### config.mk
export PLATFORM = asap7
export DESIGN_NAME = cdb_arbiter_flat
export DESIGN_NICKNAME = d
export VERILOG_FILES = /design/src/rtl/cdb_arbiter_pkg.sv /design/src/rtl/cdb_arbiter_if.sv /design/src/rtl/cdb_arbiter_rr_grant.sv /design/src/rtl/cdb_arbiter.sv /design/src/flat_wrapper.sv
export SDC_FILE = /design/constraint.sdc
export NUM_CORES = 1
export LEC_CHECK = 0
export CAP_MARGIN = 40
export CORE_MARGIN = 1
export CORE_UTILIZATION = 35
export CORNER = TC
export DETAILED_ROUTE_END_ITERATION = 10
export DONT_BUFFER_PORTS = 1
export SETUP_SLACK_MARGIN = 50.0
export SLEW_MARGIN = 20
export SYNTH_ARGS = -nofsm -noshare
export SYNTH_HDL_FRONTEND = slang
export SYNTH_SLANG_ARGS = --single-unit
### constraint.sdc
# times in ps, capacitances in fF
create_clock -name clk_in -period 270 [get_ports clk_in]
set_clock_uncertainty 20 [all_clocks]
set_input_delay 27 -clock clk_in [delete_from_list [all_inputs] [get_ports clk_in]]
set_output_delay 27 -clock clk_in [all_outputs]
set_load 5 [all_outputs]
### src/rtl/cdb_arbiter_pkg.sv
// Shared constants for the CDB arbiter: default widths, requester indices, and a source-width helper.
package cdb_arbiter_pkg;

  localparam int unsigned CDB_N_REQ     = 3;
  localparam int unsigned CDB_ROB_IDX_W = 5;
  localparam int unsigned CDB_DATA_W    = 32;

  localparam int unsigned CDB_SRC_LSB  = 0;
  localparam int unsigned CDB_SRC_ALU0 = 1;
  localparam int unsigned CDB_SRC_ALU1 = 2;

  // Width of an encoded requester index; never narrower than one bit
  function automatic int unsigned cdb_src_w(input int unsigned n);
    return (n > 1) ? $clog2(n) : 1;
  endfunction

endpackage

### src/rtl/cdb_arbiter_if.sv
// Requester-side and broadcast-side signals of the CDB arbiter.
// master = functional units / bus users, slave = the arbiter.
interface cdb_arbiter_if
  import cdb_arbiter_pkg::*;
#(
  parameter int unsigned N_REQ     = CDB_N_REQ,
  parameter int unsigned ROB_IDX_W = CDB_ROB_IDX_W,
  parameter int unsigned DATA_W    = CDB_DATA_W
);
  localparam int unsigned SRC_W = cdb_src_w(N_REQ);

  logic [N_REQ-1:0]           req_valid_in;
  logic [N_REQ*ROB_IDX_W-1:0] req_rob_id_in;
  logic [N_REQ*DATA_W-1:0]    req_value_in;
  logic [N_REQ-1:0]           req_ready_out;
  logic                       cdb_valid_out;
  logic [ROB_IDX_W-1:0]       cdb_rob_id_out;
  logic [DATA_W-1:0]          cdb_value_out;
  logic [SRC_W-1:0]           cdb_src_out;

  modport master (
    output req_valid_in, req_rob_id_in, req_value_in,
    input  req_ready_out, cdb_valid_out, cdb_rob_id_out, cdb_value_out, cdb_src_out
  );

  modport slave (
    input  req_valid_in, req_rob_id_in, req_value_in,
    output req_ready_out, cdb_valid_out, cdb_rob_id_out, cdb_value_out, cdb_src_out
  );

endinterface

### src/rtl/cdb_arbiter_rr_grant.sv
// Combinational round-robin picker: first set request at or after ptr_i, wrapping explicitly
// so non-power-of-two requester counts work.
module rr_grant #(
  parameter int unsigned N_REQ = 3,
  parameter int unsigned SRC_W = 2
) (
  input  logic [N_REQ-1:0] req_i,
  input  logic [SRC_W-1:0] ptr_i,
  output logic [N_REQ-1:0] gnt_o,
  output logic [SRC_W-1:0] idx_o,
  output logic             any_o
);

  int unsigned cand;

  always_comb begin
    gnt_o = '0;
    idx_o = '0;
    any_o = 1'b0;
    cand  = 0;
    for (int unsigned k = 0; k < N_REQ; k++) begin
      cand = 32'(ptr_i) + k;
      if (cand >= N_REQ) cand = cand - N_REQ;
      if (!any_o && req_i[SRC_W'(cand)]) begin
        any_o                = 1'b1;
        idx_o                = SRC_W'(cand);
        gnt_o[SRC_W'(cand)]  = 1'b1;
      end
    end
  end

endmodule

### src/rtl/cdb_arbiter.sv
// Round-robin arbiter for the common data bus; winner is registered onto the broadcast bus.
// Optional CDB_LSB_PRIORITY_EN: requester 0 (LSB) always wins and does not move the pointer.
module cdb_arbiter
  import cdb_arbiter_pkg::*;
#(
  parameter int unsigned N_REQ     = CDB_N_REQ,
  parameter int unsigned ROB_IDX_W = CDB_ROB_IDX_W,
  parameter int unsigned DATA_W    = CDB_DATA_W
) (
  input  logic          clk_in,
  input  logic          rst_in,
  input  logic          rdy_in,
  input  logic          flush_in,
  cdb_arbiter_if.slave  bus_if
);

  localparam int unsigned SRC_W = cdb_src_w(N_REQ);

  logic [N_REQ-1:0]     rr_req;
  logic [N_REQ-1:0]     rr_gnt;
  logic [SRC_W-1:0]     rr_idx;
  logic                 rr_any;
  logic                 lsb_win;

  logic [N_REQ-1:0]     win_gnt;
  logic [SRC_W-1:0]     win_idx;
  logic                 win_any;
  logic                 gate;
  logic                 accept;
  int unsigned          sel;

  logic                 cdb_valid_q, cdb_valid_d;
  logic [ROB_IDX_W-1:0] cdb_tag_q,   cdb_tag_d;
  logic [DATA_W-1:0]    cdb_value_q, cdb_value_d;
  logic [SRC_W-1:0]     cdb_src_q,   cdb_src_d;
  logic [SRC_W-1:0]     rr_ptr_q,    rr_ptr_d;

`ifdef CDB_LSB_PRIORITY_EN
  // LSB bypasses the rotation; the others share the pointer among themselves
  assign lsb_win = bus_if.req_valid_in[0];
  assign rr_req  = {bus_if.req_valid_in[N_REQ-1:1], 1'b0};
`else
  assign lsb_win = 1'b0;
  assign rr_req  = bus_if.req_valid_in;
`endif

  rr_grant #(
    .N_REQ (N_REQ),
    .SRC_W (SRC_W)
  ) u_rr_grant (
    .req_i (rr_req),
    .ptr_i (rr_ptr_q),
    .gnt_o (rr_gnt),
    .idx_o (rr_idx),
    .any_o (rr_any)
  );

  always_comb begin
    gate        = rdy_in & ~flush_in & ~rst_in;
    win_gnt     = lsb_win ? N_REQ'(1) : rr_gnt;
    win_idx     = lsb_win ? '0 : rr_idx;
    win_any     = lsb_win | rr_any;
    accept      = gate & win_any;
    sel         = 32'(win_idx);
    bus_if.req_ready_out = gate ? win_gnt : '0;

    cdb_valid_d = cdb_valid_q;
    cdb_tag_d   = cdb_tag_q;
    cdb_value_d = cdb_value_q;
    cdb_src_d   = cdb_src_q;
    rr_ptr_d    = rr_ptr_q;

    // Everything freezes while rdy_in is low; flush clears the pulse and pointer
    if (rdy_in) begin
      cdb_valid_d = accept;
      if (flush_in) begin
        rr_ptr_d = '0;
      end else if (accept) begin
        cdb_tag_d   = bus_if.req_rob_id_in[sel*ROB_IDX_W +: ROB_IDX_W];
        cdb_value_d = bus_if.req_value_in[sel*DATA_W +: DATA_W];
        cdb_src_d   = win_idx;
        if (!lsb_win)
          rr_ptr_d = (sel == N_REQ - 1) ? '0 : win_idx + SRC_W'(1);
      end
    end
  end

  always_ff @(posedge clk_in) begin
    if (rst_in) begin
      cdb_valid_q <= 1'b0;
      cdb_tag_q   <= '0;
      cdb_value_q <= '0;
      cdb_src_q   <= '0;
      rr_ptr_q    <= '0;
    end else begin
      cdb_valid_q <= cdb_valid_d;
      cdb_tag_q   <= cdb_tag_d;
      cdb_value_q <= cdb_value_d;
      cdb_src_q   <= cdb_src_d;
      rr_ptr_q    <= rr_ptr_d;
    end
  end

  assign bus_if.cdb_valid_out  = cdb_valid_q;
  assign bus_if.cdb_rob_id_out = cdb_tag_q;
  assign bus_if.cdb_value_out  = cdb_value_q;
  assign bus_if.cdb_src_out    = cdb_src_q;

endmodule
### src/flat_wrapper.sv
// flat-port wrapper written by rule: the top's interface ports become plain ports
module cdb_arbiter_flat import cdb_arbiter_pkg::*;
#(
  parameter int unsigned N_REQ     = CDB_N_REQ,
  parameter int unsigned ROB_IDX_W = CDB_ROB_IDX_W,
  parameter int unsigned DATA_W    = CDB_DATA_W
)
  (clk_in, rst_in, rdy_in, flush_in, bus_if_req_valid_in, bus_if_req_rob_id_in, bus_if_req_value_in, bus_if_req_ready_out, bus_if_cdb_valid_out, bus_if_cdb_rob_id_out, bus_if_cdb_value_out, bus_if_cdb_src_out);
  cdb_arbiter_if #(.N_REQ(N_REQ), .ROB_IDX_W(ROB_IDX_W), .DATA_W(DATA_W)) bus_if_i ();
  input  logic clk_in;
  input  logic rst_in;
  input  logic rdy_in;
  input  logic flush_in;
  input wire logic [$bits(bus_if_i.req_valid_in)-1:0] bus_if_req_valid_in;
  input wire logic [$bits(bus_if_i.req_rob_id_in)-1:0] bus_if_req_rob_id_in;
  input wire logic [$bits(bus_if_i.req_value_in)-1:0] bus_if_req_value_in;
  output wire logic [$bits(bus_if_i.req_ready_out)-1:0] bus_if_req_ready_out;
  output wire logic [$bits(bus_if_i.cdb_valid_out)-1:0] bus_if_cdb_valid_out;
  output wire logic [$bits(bus_if_i.cdb_rob_id_out)-1:0] bus_if_cdb_rob_id_out;
  output wire logic [$bits(bus_if_i.cdb_value_out)-1:0] bus_if_cdb_value_out;
  output wire logic [$bits(bus_if_i.cdb_src_out)-1:0] bus_if_cdb_src_out;
  assign bus_if_i.req_valid_in = bus_if_req_valid_in;
  assign bus_if_i.req_rob_id_in = bus_if_req_rob_id_in;
  assign bus_if_i.req_value_in = bus_if_req_value_in;
  assign bus_if_req_ready_out = bus_if_i.req_ready_out;
  assign bus_if_cdb_valid_out = bus_if_i.cdb_valid_out;
  assign bus_if_cdb_rob_id_out = bus_if_i.cdb_rob_id_out;
  assign bus_if_cdb_value_out = bus_if_i.cdb_value_out;
  assign bus_if_cdb_src_out = bus_if_i.cdb_src_out;
  cdb_arbiter #(.N_REQ(N_REQ), .ROB_IDX_W(ROB_IDX_W), .DATA_W(DATA_W)) u_core (.clk_in(clk_in), .rst_in(rst_in), .rdy_in(rdy_in), .flush_in(flush_in), .bus_if(bus_if_i));
endmodule
Yosys cells after proc, flatten, opt, wreduce, memory -nomap -nowiden
Cells that the tools add are included.

Flip-flop bits (word level): 42. Output and inout port bits: 43.

$add $sub $neg: 6. Multipliers: 1. Order comparisons: 9. Eq/ne operators: 1. Shifts and indexed selects: 2. Mux-type cells: 28. Bitwise gates (word level): 7. Reduce and logical (&&, ||, !) cells: 10.

Operators by type and width (count): variable part select 96 x 8 -> 32 bit (1); 2-to-1 mux 2 bit (9); variable part select 15 x 6 -> 5 bit (1); 2-to-1 mux 3 bit (4); < comparator 2 x 3 -> 1 bit (second input constant) (3); 2-to-1 mux 1 bit (9); binary-select mux 1 bit (select 2 bit) (3); demux 1 bit (select 2 bit) (3); greater-or-equal comparator 2 x 1 -> 1 bit (second input constant) (3); greater-or-equal comparator 3 x 2 -> 1 bit (second input constant) (2); OR 3 bit (2); subtractor 2 bit (second input constant) (3); logical AND 1 bit (5); multiplier 2 x 3 -> 5 bit (second input constant) (1); adder 2 x 1 -> 3 bit (second input constant) (1); adder 2 x 2 -> 3 bit (second input constant) (1); bitwise AND 1 bit (3); AND reduction 3 bit (1); adder 2 x 1 -> 2 bit (second input constant) (1); equality test 2 bit (second input constant) (1); greater-or-equal comparator 2 bit (second input constant) (1); zero test 1 bit (2); inverter 1 bit (2); AND reduction 2 bit (1); nonzero test 2 bit (1).

Logic depth before layout (Yosys ltp)
Gate-level depths: netlist of run 1.

Depth in word-level cells: 15. Depth in mapped cells: 7. Gate-level depth less buffers: 4.

Cells and area by module
A second synthesis of run 1 with hierarchy kept.

Cells, all modules: 347. Area total of the unflattened synthesis: 40.416 µm².

By module, submodules not included: cdb_arbiter (times used 1, cells each 332, area an instance 38.958 µm², seq. area each 12.247 µm²); rr_grant (times used 1, cells each 15, area an instance 1.458 µm², seq. area each 0.000 µm²).

Worst setup path before layout of run 1
Ideal clock, no wire load.

Path type: flip-flop to flip-flop. Start point: reg u_core.rr_ptr_q[0]. End point: reg u_core.cdb_value_q[0], in the netlist u_core.bus_if.cdb_value_out[0]. Library setup time: 19.9 ps. Data arrival time: 214.8 ps. Setup slack: 15.3 ps. Cell stages (with the launch flop): 8. Path buffers: 3. Cells stage by stage: DFFHQNx1 BUFx6f INVx1 AND3x1 BUFx3 BUFx3 OA211x2 AO211x2.

Longest elaborated chain between the ends: 13.

Ends and longest elaborated chain: from (decl) (line cdb_arbiter.sv:36) `logic [SRC_W-1:0] rr_ptr_q, rr_ptr_d;`; from (signal assigned) (line cdb_arbiter.sv:100) `rr_ptr_q <= rr_ptr_d;`; branches (longest 13 deep; another with adder 2 x 1 -> 3 bit); to (signal assigned) (line cdb_arbiter.sv:98) `cdb_value_q <= cdb_value_d;`; to (decl) (line cdb_arbiter.sv:34) `logic [DATA_W-1:0] cdb_value_q, cdb_value_d;`.

Parallel ways; which one is timed is not known. The select of a mux whose other input is x is not followed. A chain may end at the register's enable or synchronous reset.

Worst setup path after layout of run 1
Start point: reg u_core.rr_ptr_q[0]. End point: out bus_if_req_ready_out[1].

Longest elaborated chain between the ends: 12.

Ends and longest elaborated chain: adder 2 x 1 -> 3 bit (tied with other cells) (line cdb_arbiter_rr_grant.sv:22) `cand = 32'(ptr_i) + k;`; greater-or-equal comparator 3 x 2 -> 1 bit (tied with other cells) (line cdb_arbiter_rr_grant.sv:23) `if (cand >= N_REQ) cand = cand - N_REQ;`; 2-to-1 mux 2 bit (tied with other cells) (line cdb_arbiter_rr_grant.sv:23); < comparator 2 x 3 -> 1 bit (not written as such) (tied with other cells) (line cdb_arbiter_rr_grant.sv:27) `gnt_o[SRC_W'(cand)] = 1'b1;`; logical AND 1 bit (not written as such) (tied with other cells) (line cdb_arbiter_rr_grant.sv:27); 2-to-1 mux 1 bit (not written as such) (tied with other cells) (line cdb_arbiter_rr_grant.sv:27); demux 1 bit (select 2 bit) (tied with other cells) (line cdb_arbiter_rr_grant.sv:27); OR 3 bit (no source line) or 2-to-1 mux 1 bit (tied branches); 2-to-1 mux 3 bit or zero test 1 bit (tied branches) (line cdb_arbiter_rr_grant.sv:24) `if (!any_o && req_i[SRC_W'(cand)]) begin`; OR 3 bit (no source line) or logical AND 1 bit (tied branches); 2-to-1 mux 3 bit * (line cdb_arbiter_rr_grant.sv:24); 2-to-1 mux 3 bit * (line cdb_arbiter.sv:65) `bus_if.req_ready_out = gate ? win_gnt : '0;`; to (decl) (line flat_wrapper.sv:17) `output wire logic [$bits(bus_if_i.req_ready_out)-1:0] bus_if_req_ready_out;`.

Mark *: on every way between the ends. The rest lies on a longest branch, timed or not. The select of a mux whose other input is x is not followed.

==> results of run 1 <==
[sequential cells by signal, summed over array words and instances, names as in the netlist]
| name | cells |
|---|---|
| u_core.bus_if.cdb_rob_id_out | 5 |
| u_core.bus_if.cdb_valid_out | 1 |
| u_core.bus_if.cdb_src_out | 2 |
| u_core.bus_if.cdb_value_out | 32 |
| u_core.rr_ptr_q | 2 |
[layout make-up]
cell class                 instances  area, um2  area share, %
multi-input combinational        224      29.28          44.97
timing repair buffer             217      18.05          27.73
sequential                        42      12.28          18.86
tap                               84      2.449          3.763
inverter                          47      2.129          3.270
clock buffer                       7     0.9185          1.411
[what timing repair did]
item,CTS,global route
resized for setup,23,42
hold endpoints to repair,42,39
pin swaps,4,9
setup buffers,7,10
gates cloned,6,3
endpoints found under the setup margin,44,44
hold buffers,101,68
[cell usage in the layout, fill, tap and decap left out, types with 2 or more instances in the layout]
cell type    n
AND3x4       2
DFFHQNx2     2
AO22x1      11
AO21x1       3
BUFx2      169
NAND2x2      2
BUFx3       26
AO211x2     37
INVx1       43
INVx2        3
AND5x1       6
AO22x2      26
BUFx10       3
AND3x1      38
DFFHQNx1    40
BUFx4        6
AND4x1       2
OR2x2        2
NOR2x1      39
OR3x1        3
NAND2x1      3
OA211x2     38
BUFx6f      18
BUFx12f      2
[power breakdown]
part / switching (mW) / internal, mW / leakage (nW)
Clock: 0.0608 / 0.0646 / 1.21
Combinational: 0.0845 / 0.0887 / 48.2
Sequential: 0.00814 / 0.200 / 9.44
Total: 0.153 / 0.353 / 58.8
[worst reg2reg max path: stages, from the launching register on]
cell      delay [ps]
DFFHQNx2          72
AO21x1            31
AO221x2           38
BUFx3             21
BUFx6f            18
BUFx6f            21
AO22x2            33
AO211x2           24
[layer usage]
metal	vias to the layer above	wire, um
M1	1651	-
M7	-	0
M2	2282	532
M6	0	0
M3	363	714
M4	86	159
M5	2	98
[how the worst max path moves through the flow]
stage | start | endpoint | slack [ps] | cells past startpoint
finish | u_core.rr_ptr_q[0] | bus_if_req_ready_out[1] | -17 | 4
detailed placement | u_core.rr_ptr_q[0] | u_core.bus_if.cdb_rob_id_out[1] | 0.5 | 5
global route | u_core.rr_ptr_q[0] | bus_if_req_ready_out[0] | -22 | 4
global placement | u_core.rr_ptr_q[0] | u_core.bus_if.cdb_value_out[13] | 5 | 5
floorplan | u_core.rr_ptr_q[0] | u_core.bus_if.cdb_value_out[26] | 18 | 6
CTS | u_core.rr_ptr_q[0] | bus_if_req_ready_out[0] | -15 | 4
[through the flow]
stage / cells / utilization, % / hold WS [ps] / setup TNS, ps / instance area (um2)
6_report: 621 / 49.91 / 0.5114 / -242.8 / 65.10
5_1_grt: 621 / 49.91 / 0.08816 / -367.0 / 65.10
4_1_cts: 540 / 44.57 / -11.52 / -69.07 / 58.13
3_5_place_dp: 419 / 36.74 / 3.021 / 0 / 47.92
3_3_place_gp: 419 / 36.74 / 3.056 / 0 / 47.92
2_1_floorplan: 352 / - / 1.709 / 0 / 47.12
[kinds of logic after synthesis]
family | synth area share (%)
flip-flops | 26.11
buffers and inverters | 13.18
AO/OA/AOI/OAI | 41.56
AND/OR/NAND/NOR | 19.15
==> impl_metrics.json, run 1 <==
{
  "start_kind": "flip-flop",
  "fp.dieW_um": 13.58,
  "async_flop_share_pct": 0,
  "dr_total_vias": 4384,
  "htreeDepth": 2,
  "rsz0062_at_grt": "true",
  "vias_per_cell": 7.060,
  "syn2layout_area_growth_pct": 38.79,
  "reg2reg_from": "u_core.rr_ptr_q[0]",
  "crit_path_max_fanout": 4,
  "gr-usage-m4_pct": 3.274,
  "grt_pass1_vias": 3954,
  "die_height_um": 13.58,
  "routed_wl_um": 1506,
  "setup_violations": 39,
  "ant_nets": 0,
  "outcome": "complete, but fails checks",
  "cts_root_buf": "BUFx4",
  "clk_latency_ps": 58,
  "min_path_type": "in -> reg",
  "max_slew_margin_pct": 49.60,
  "reg2reg_setup_slack_ps": -11,
  "ys_seq_elements": 42,
  "ioPinCount": 161,
  "top_usage_layer": "M2",
  "use_m2_pct": 18.43,
  "yosys-top-cells-area": "DFFHQNx1, AO211x2, AO22x1",
  "violations": "setup timing",
  "synth_ff_type": "DFFHQNx1",
  "slew_violations": 0,
  "cts_tree": "built",
  "yosys.area.top_type": "DFFHQNx1",
  "rr_worst_depth": 7,
  "die_area_um2": 184.3,
  "ys_seq_area_share_pct": 26.11,
  "port_buffers": 0,
  "pre_cts_slack_ps": 0.4648,
  "grt_max_degree": 38,
  "critical_path_required_ps": 223,
  "drive_above_1_share_pct": 63.87,
  "r2r-end": "u_core.bus_if.cdb_value_out[4]",
  "core_area_um2": 130.4,
  "total_power_mw": 0.5064,
  "wl_per_cell_um": 2.425,
  "cts_sinks": 42,
  "fin_nets": 655,
  "synthTopCellsByCount": "INVx1, DFFHQNx1, AND3x1, NOR2x1, OA211x2",
  "grt_overflow_total": 0,
  "fin_crit_sh_pct": 106.1,
  "leakage_nw": 58.82,
  "slowest_stage": "DFFHQNx2",
  "dr.pass1.iters": 4,
  "post-synth-top-count-cell": "INVx1",
  "period_needed_ps": 286.6,
  "synth.avg_cell_area_um2": 0.1333,
  "whs_path_depth": 3,
  "hold_viol_final": 0,
  "worstHoldStart": "bus_if_req_value_in[80]",
  "worst_pin_slew_ps": 161.3,
  "synthCells": 352,
  "numCtsBuffers": 5,
  "gp_congestion": 0.5496,
  "endpoint_kind": "primary output",
  "yosys_warnings": 1,
  "clock_path_buffers": 2,
  "power.density_mw_per_mm2": 7779,
  "rows": 42,
  "diodes": 0,
  "irDropWorstVdd_mv": 2.770,
  "setup_slack_ps": -16.59,
  "drc": 0,
  "synth_top_area_share_pct": 26.11,
  "crit_family": "flip-flops",
  "min_delay_worst_endpoint": "u_core.bus_if.cdb_value_out[16]",
  "drv_cap": 0,
  "netlist_area_um2": 46.90,
  "crit_type": "reg -> out",
  "grt_pass1_wl_um": 2003,
  "critical_path_buf_inv_count": 1,
  "syn-num-nets": 470,
  "synth_cell_types": 30,
  "hpwl_um": 897.9,
  "grtUsagem3_pct": 17.67,
  "timing.fmax_mhz": 3489,
  "track_usage_pct": 8.830,
  "cp.arrival_ps": 240,
  "initial_core_util_pct": 35.96,
  "path_clk_slew_ps": 27,
  "drt_iter0_drc": 67,
  "path_cells": "AO21x1, AO221x2, BUFx6f, NOR2x2",
  "num-fill-cells": 624,
  "critPathMaxStageDelay_ps": 72
}
No activity file was read; power rests on OpenSTA's default activity.
==> run 2: changes to the inputs <==
Settings changed: CORE_ASPECT_RATIO from default to 0.6.
==> run 2 against run 1 <==
- worst setup slack got worse by 2.2 ps
- non-clock buffer count rose by 10
- register-to-register slack lost 6 ps
- largest cell class unchanged
- the flow still finishes with violations (setup timing)
- clock power down 13%
- critical endpoint unchanged
- cell count fell by 1.4%
==> impl_metrics.json, run 2 (same netlist as run 1, synthesis figures left out) <==
{
  "fin_nets": 665,
  "grt_overflow_total": 0,
  "p_comb_share_pct": 35.4,
  "p_int_mw": 0.3305,
  "die_height_um": 10.97,
  "numCtsBuffers": 5,
  "htreeDepth": 2,
  "drc": 0,
  "drv_cap": 0,
  "slowest_stage": "DFFHQNx2",
  "cts_root_buf": "BUFx4",
  "pre_cts_slack_ps": 0.5534,
  "largest_reg_flops": 32,
  "clk_latency_ps": 58,
  "cts_tree": "built",
  "num-fill-cells": 583,
  "fp.dieW_um": 16.94,
  "clkPwrFrac_pct": 22.2,
  "track_usage_pct": 9.005,
  "gp_congestion": 0.5528,
  "critical_path_buf_inv_count": 1,
  "max_slew_margin_pct": 60.91,
  "slew_violations": 0,
  "syn2layout_area_growth_pct": 37.46,
  "path_clk_slew_ps": 28,
  "dr_total_vias": 4543,
  "core_area_um2": 128.8,
  "min_path_type": "in -> reg",
  "period_needed_ps": 288.8,
  "wl_per_cell_um": 2.570,
  "utilization_pct": 50.07,
  "rsz0062_at_grt": "true",
  "initial_core_util_pct": 36.42,
  "path_cells": "AO21x1, AO221x2, BUFx6f, NOR2x2",
  "vias_per_cell": 7.423,
  "fin_crit_sh_pct": 107.0,
  "critical_path_required_ps": 223,
  "die_area_um2": 185.8,
  "leakage_nw": 57.08,
  "p_sw_mw": 0.1596,
  "start_kind": "flip-flop",
  "worst_pin_slew_ps": 125.1,
  "irDropWorstVdd_mv": 2.310,
  "rows": 32,
  "seq_power_share_pct": 42.4,
  "setup_slack_ps": -18.83,
  "hpwl_um": 923.6,
  "place_area_um2": 47.05,
  "grt_pass1_wl_um": 2082,
  "p_sw_share_pct": 32.57,
  "routed_wl_um": 1573,
  "final_common_cell": "BUFx2",
  "placedCellCount": 397,
  "clock_path_buffers": 2,
  "grt_max_degree": 44,
  "crit_path_max_fanout": 4,
  "cts_sinks": 42,
  "grt_pass1_vias": 3882,
  "violations": "setup timing",
  "final_cell_mix": "BUFx2, INVx1, DFFHQNx1",
  "setup_violations": 41,
  "dr.pass1.iters": 4,
  "drt_iter0_drc": 79,
  "diodes": 0,
  "final_cells": 612,
  "holdWs_ps": 1.754,
  "endpoint_kind": "primary output",
  "ioPinCount": 161,
  "crit_type": "reg -> out",
  "critPathMaxStageDelay_ps": 74,
  "hold_viol_final": 0,
  "outcome": "complete, but fails checks",
  "cp.arrival_ps": 242,
  "fin_area_um2": 64.47,
  "timing.fmax_mhz": 3462,
  "ant_nets": 0,
  "crit_family": "flip-flops",
  "drive_above_1_share_pct": 62.96,
  "port_buffers": 0,
  "power.density_mw_per_mm2": 7603
}
[run 2: final timing paths]
check        slack, ps                         start                         endpoint  cells past startpoint
max                -19            u_core.rr_ptr_q[0]          bus_if_req_ready_out[1]                      4
min                  2       bus_if_req_value_in[66]   u_core.bus_if.cdb_value_out[2]                      3
max reg2reg        -16            u_core.rr_ptr_q[0]  u_core.bus_if.cdb_value_out[30]                      7
min reg2reg         39  u_core.bus_if.cdb_src_out[1]     u_core.bus_if.cdb_src_out[1]                      1
[run 2: metrics by stage]
step | power (mW) | TNS, ps
2_1_floorplan | 0.3186 | 0
4_1_cts | 0.4635 | -225.6
5_1_grt | 0.5037 | -609.9
6_report | 0.4902 | -456.7
3_3_place_gp | 0.3190 | 0
3_5_place_dp | 0.3196 | 0
[run 2: area by class of cell]
| class | count | area, um2 | share of cell area (%) |
|---|---|---|---|
| clock inverters | 2 | 0.1458 | 0.2261 |
| clock buffers | 6 | 0.6269 | 0.9724 |
| flip-flops and latches | 42 | 12.26 | 19.02 |
| multi-input cells | 224 | 29.16 | 45.23 |
| well taps | 64 | 1.866 | 2.895 |
| repair buffers | 227 | 18.28 | 28.36 |
| inverters | 47 | 2.129 | 3.302 |
[run 2: worst min-delay path: cells and delay by family]
family          cells  cell delay [ps]
compound gates      2               53
buf+inv             1               15
[run 2: routing by layer]
layer	vias to the layer above	GRT usage (%)	routed length, um
M7	-	0	0
M6	0	0	0
M5	0	3.624	97
M4	87	4.584	211
M3	402	15.19	672
M2	2382	21.05	591
M1	1672	-	-
[run 2: what timing repair did]
item                                    4_1_cts  5_1_grt
gates cloned                                  8        0
pin swaps                                    21       19
hold endpoints to repair                     42       38
setup buffers                                 9        4
resized for setup                            40       10
endpoints found under the setup margin       44       44
hold buffers                                101       85
[run 2: power groups by stage]
stage                     combinational (mW)  clock (mW)  sequential (mW)
final                                  0.174       0.109            0.208
after global routing                   0.180       0.116            0.208
after CTS                              0.144       0.112            0.208
after detailed placement               0.104           0            0.215
after global placement                 0.104           0            0.215
after floorplan                        0.104           0            0.214
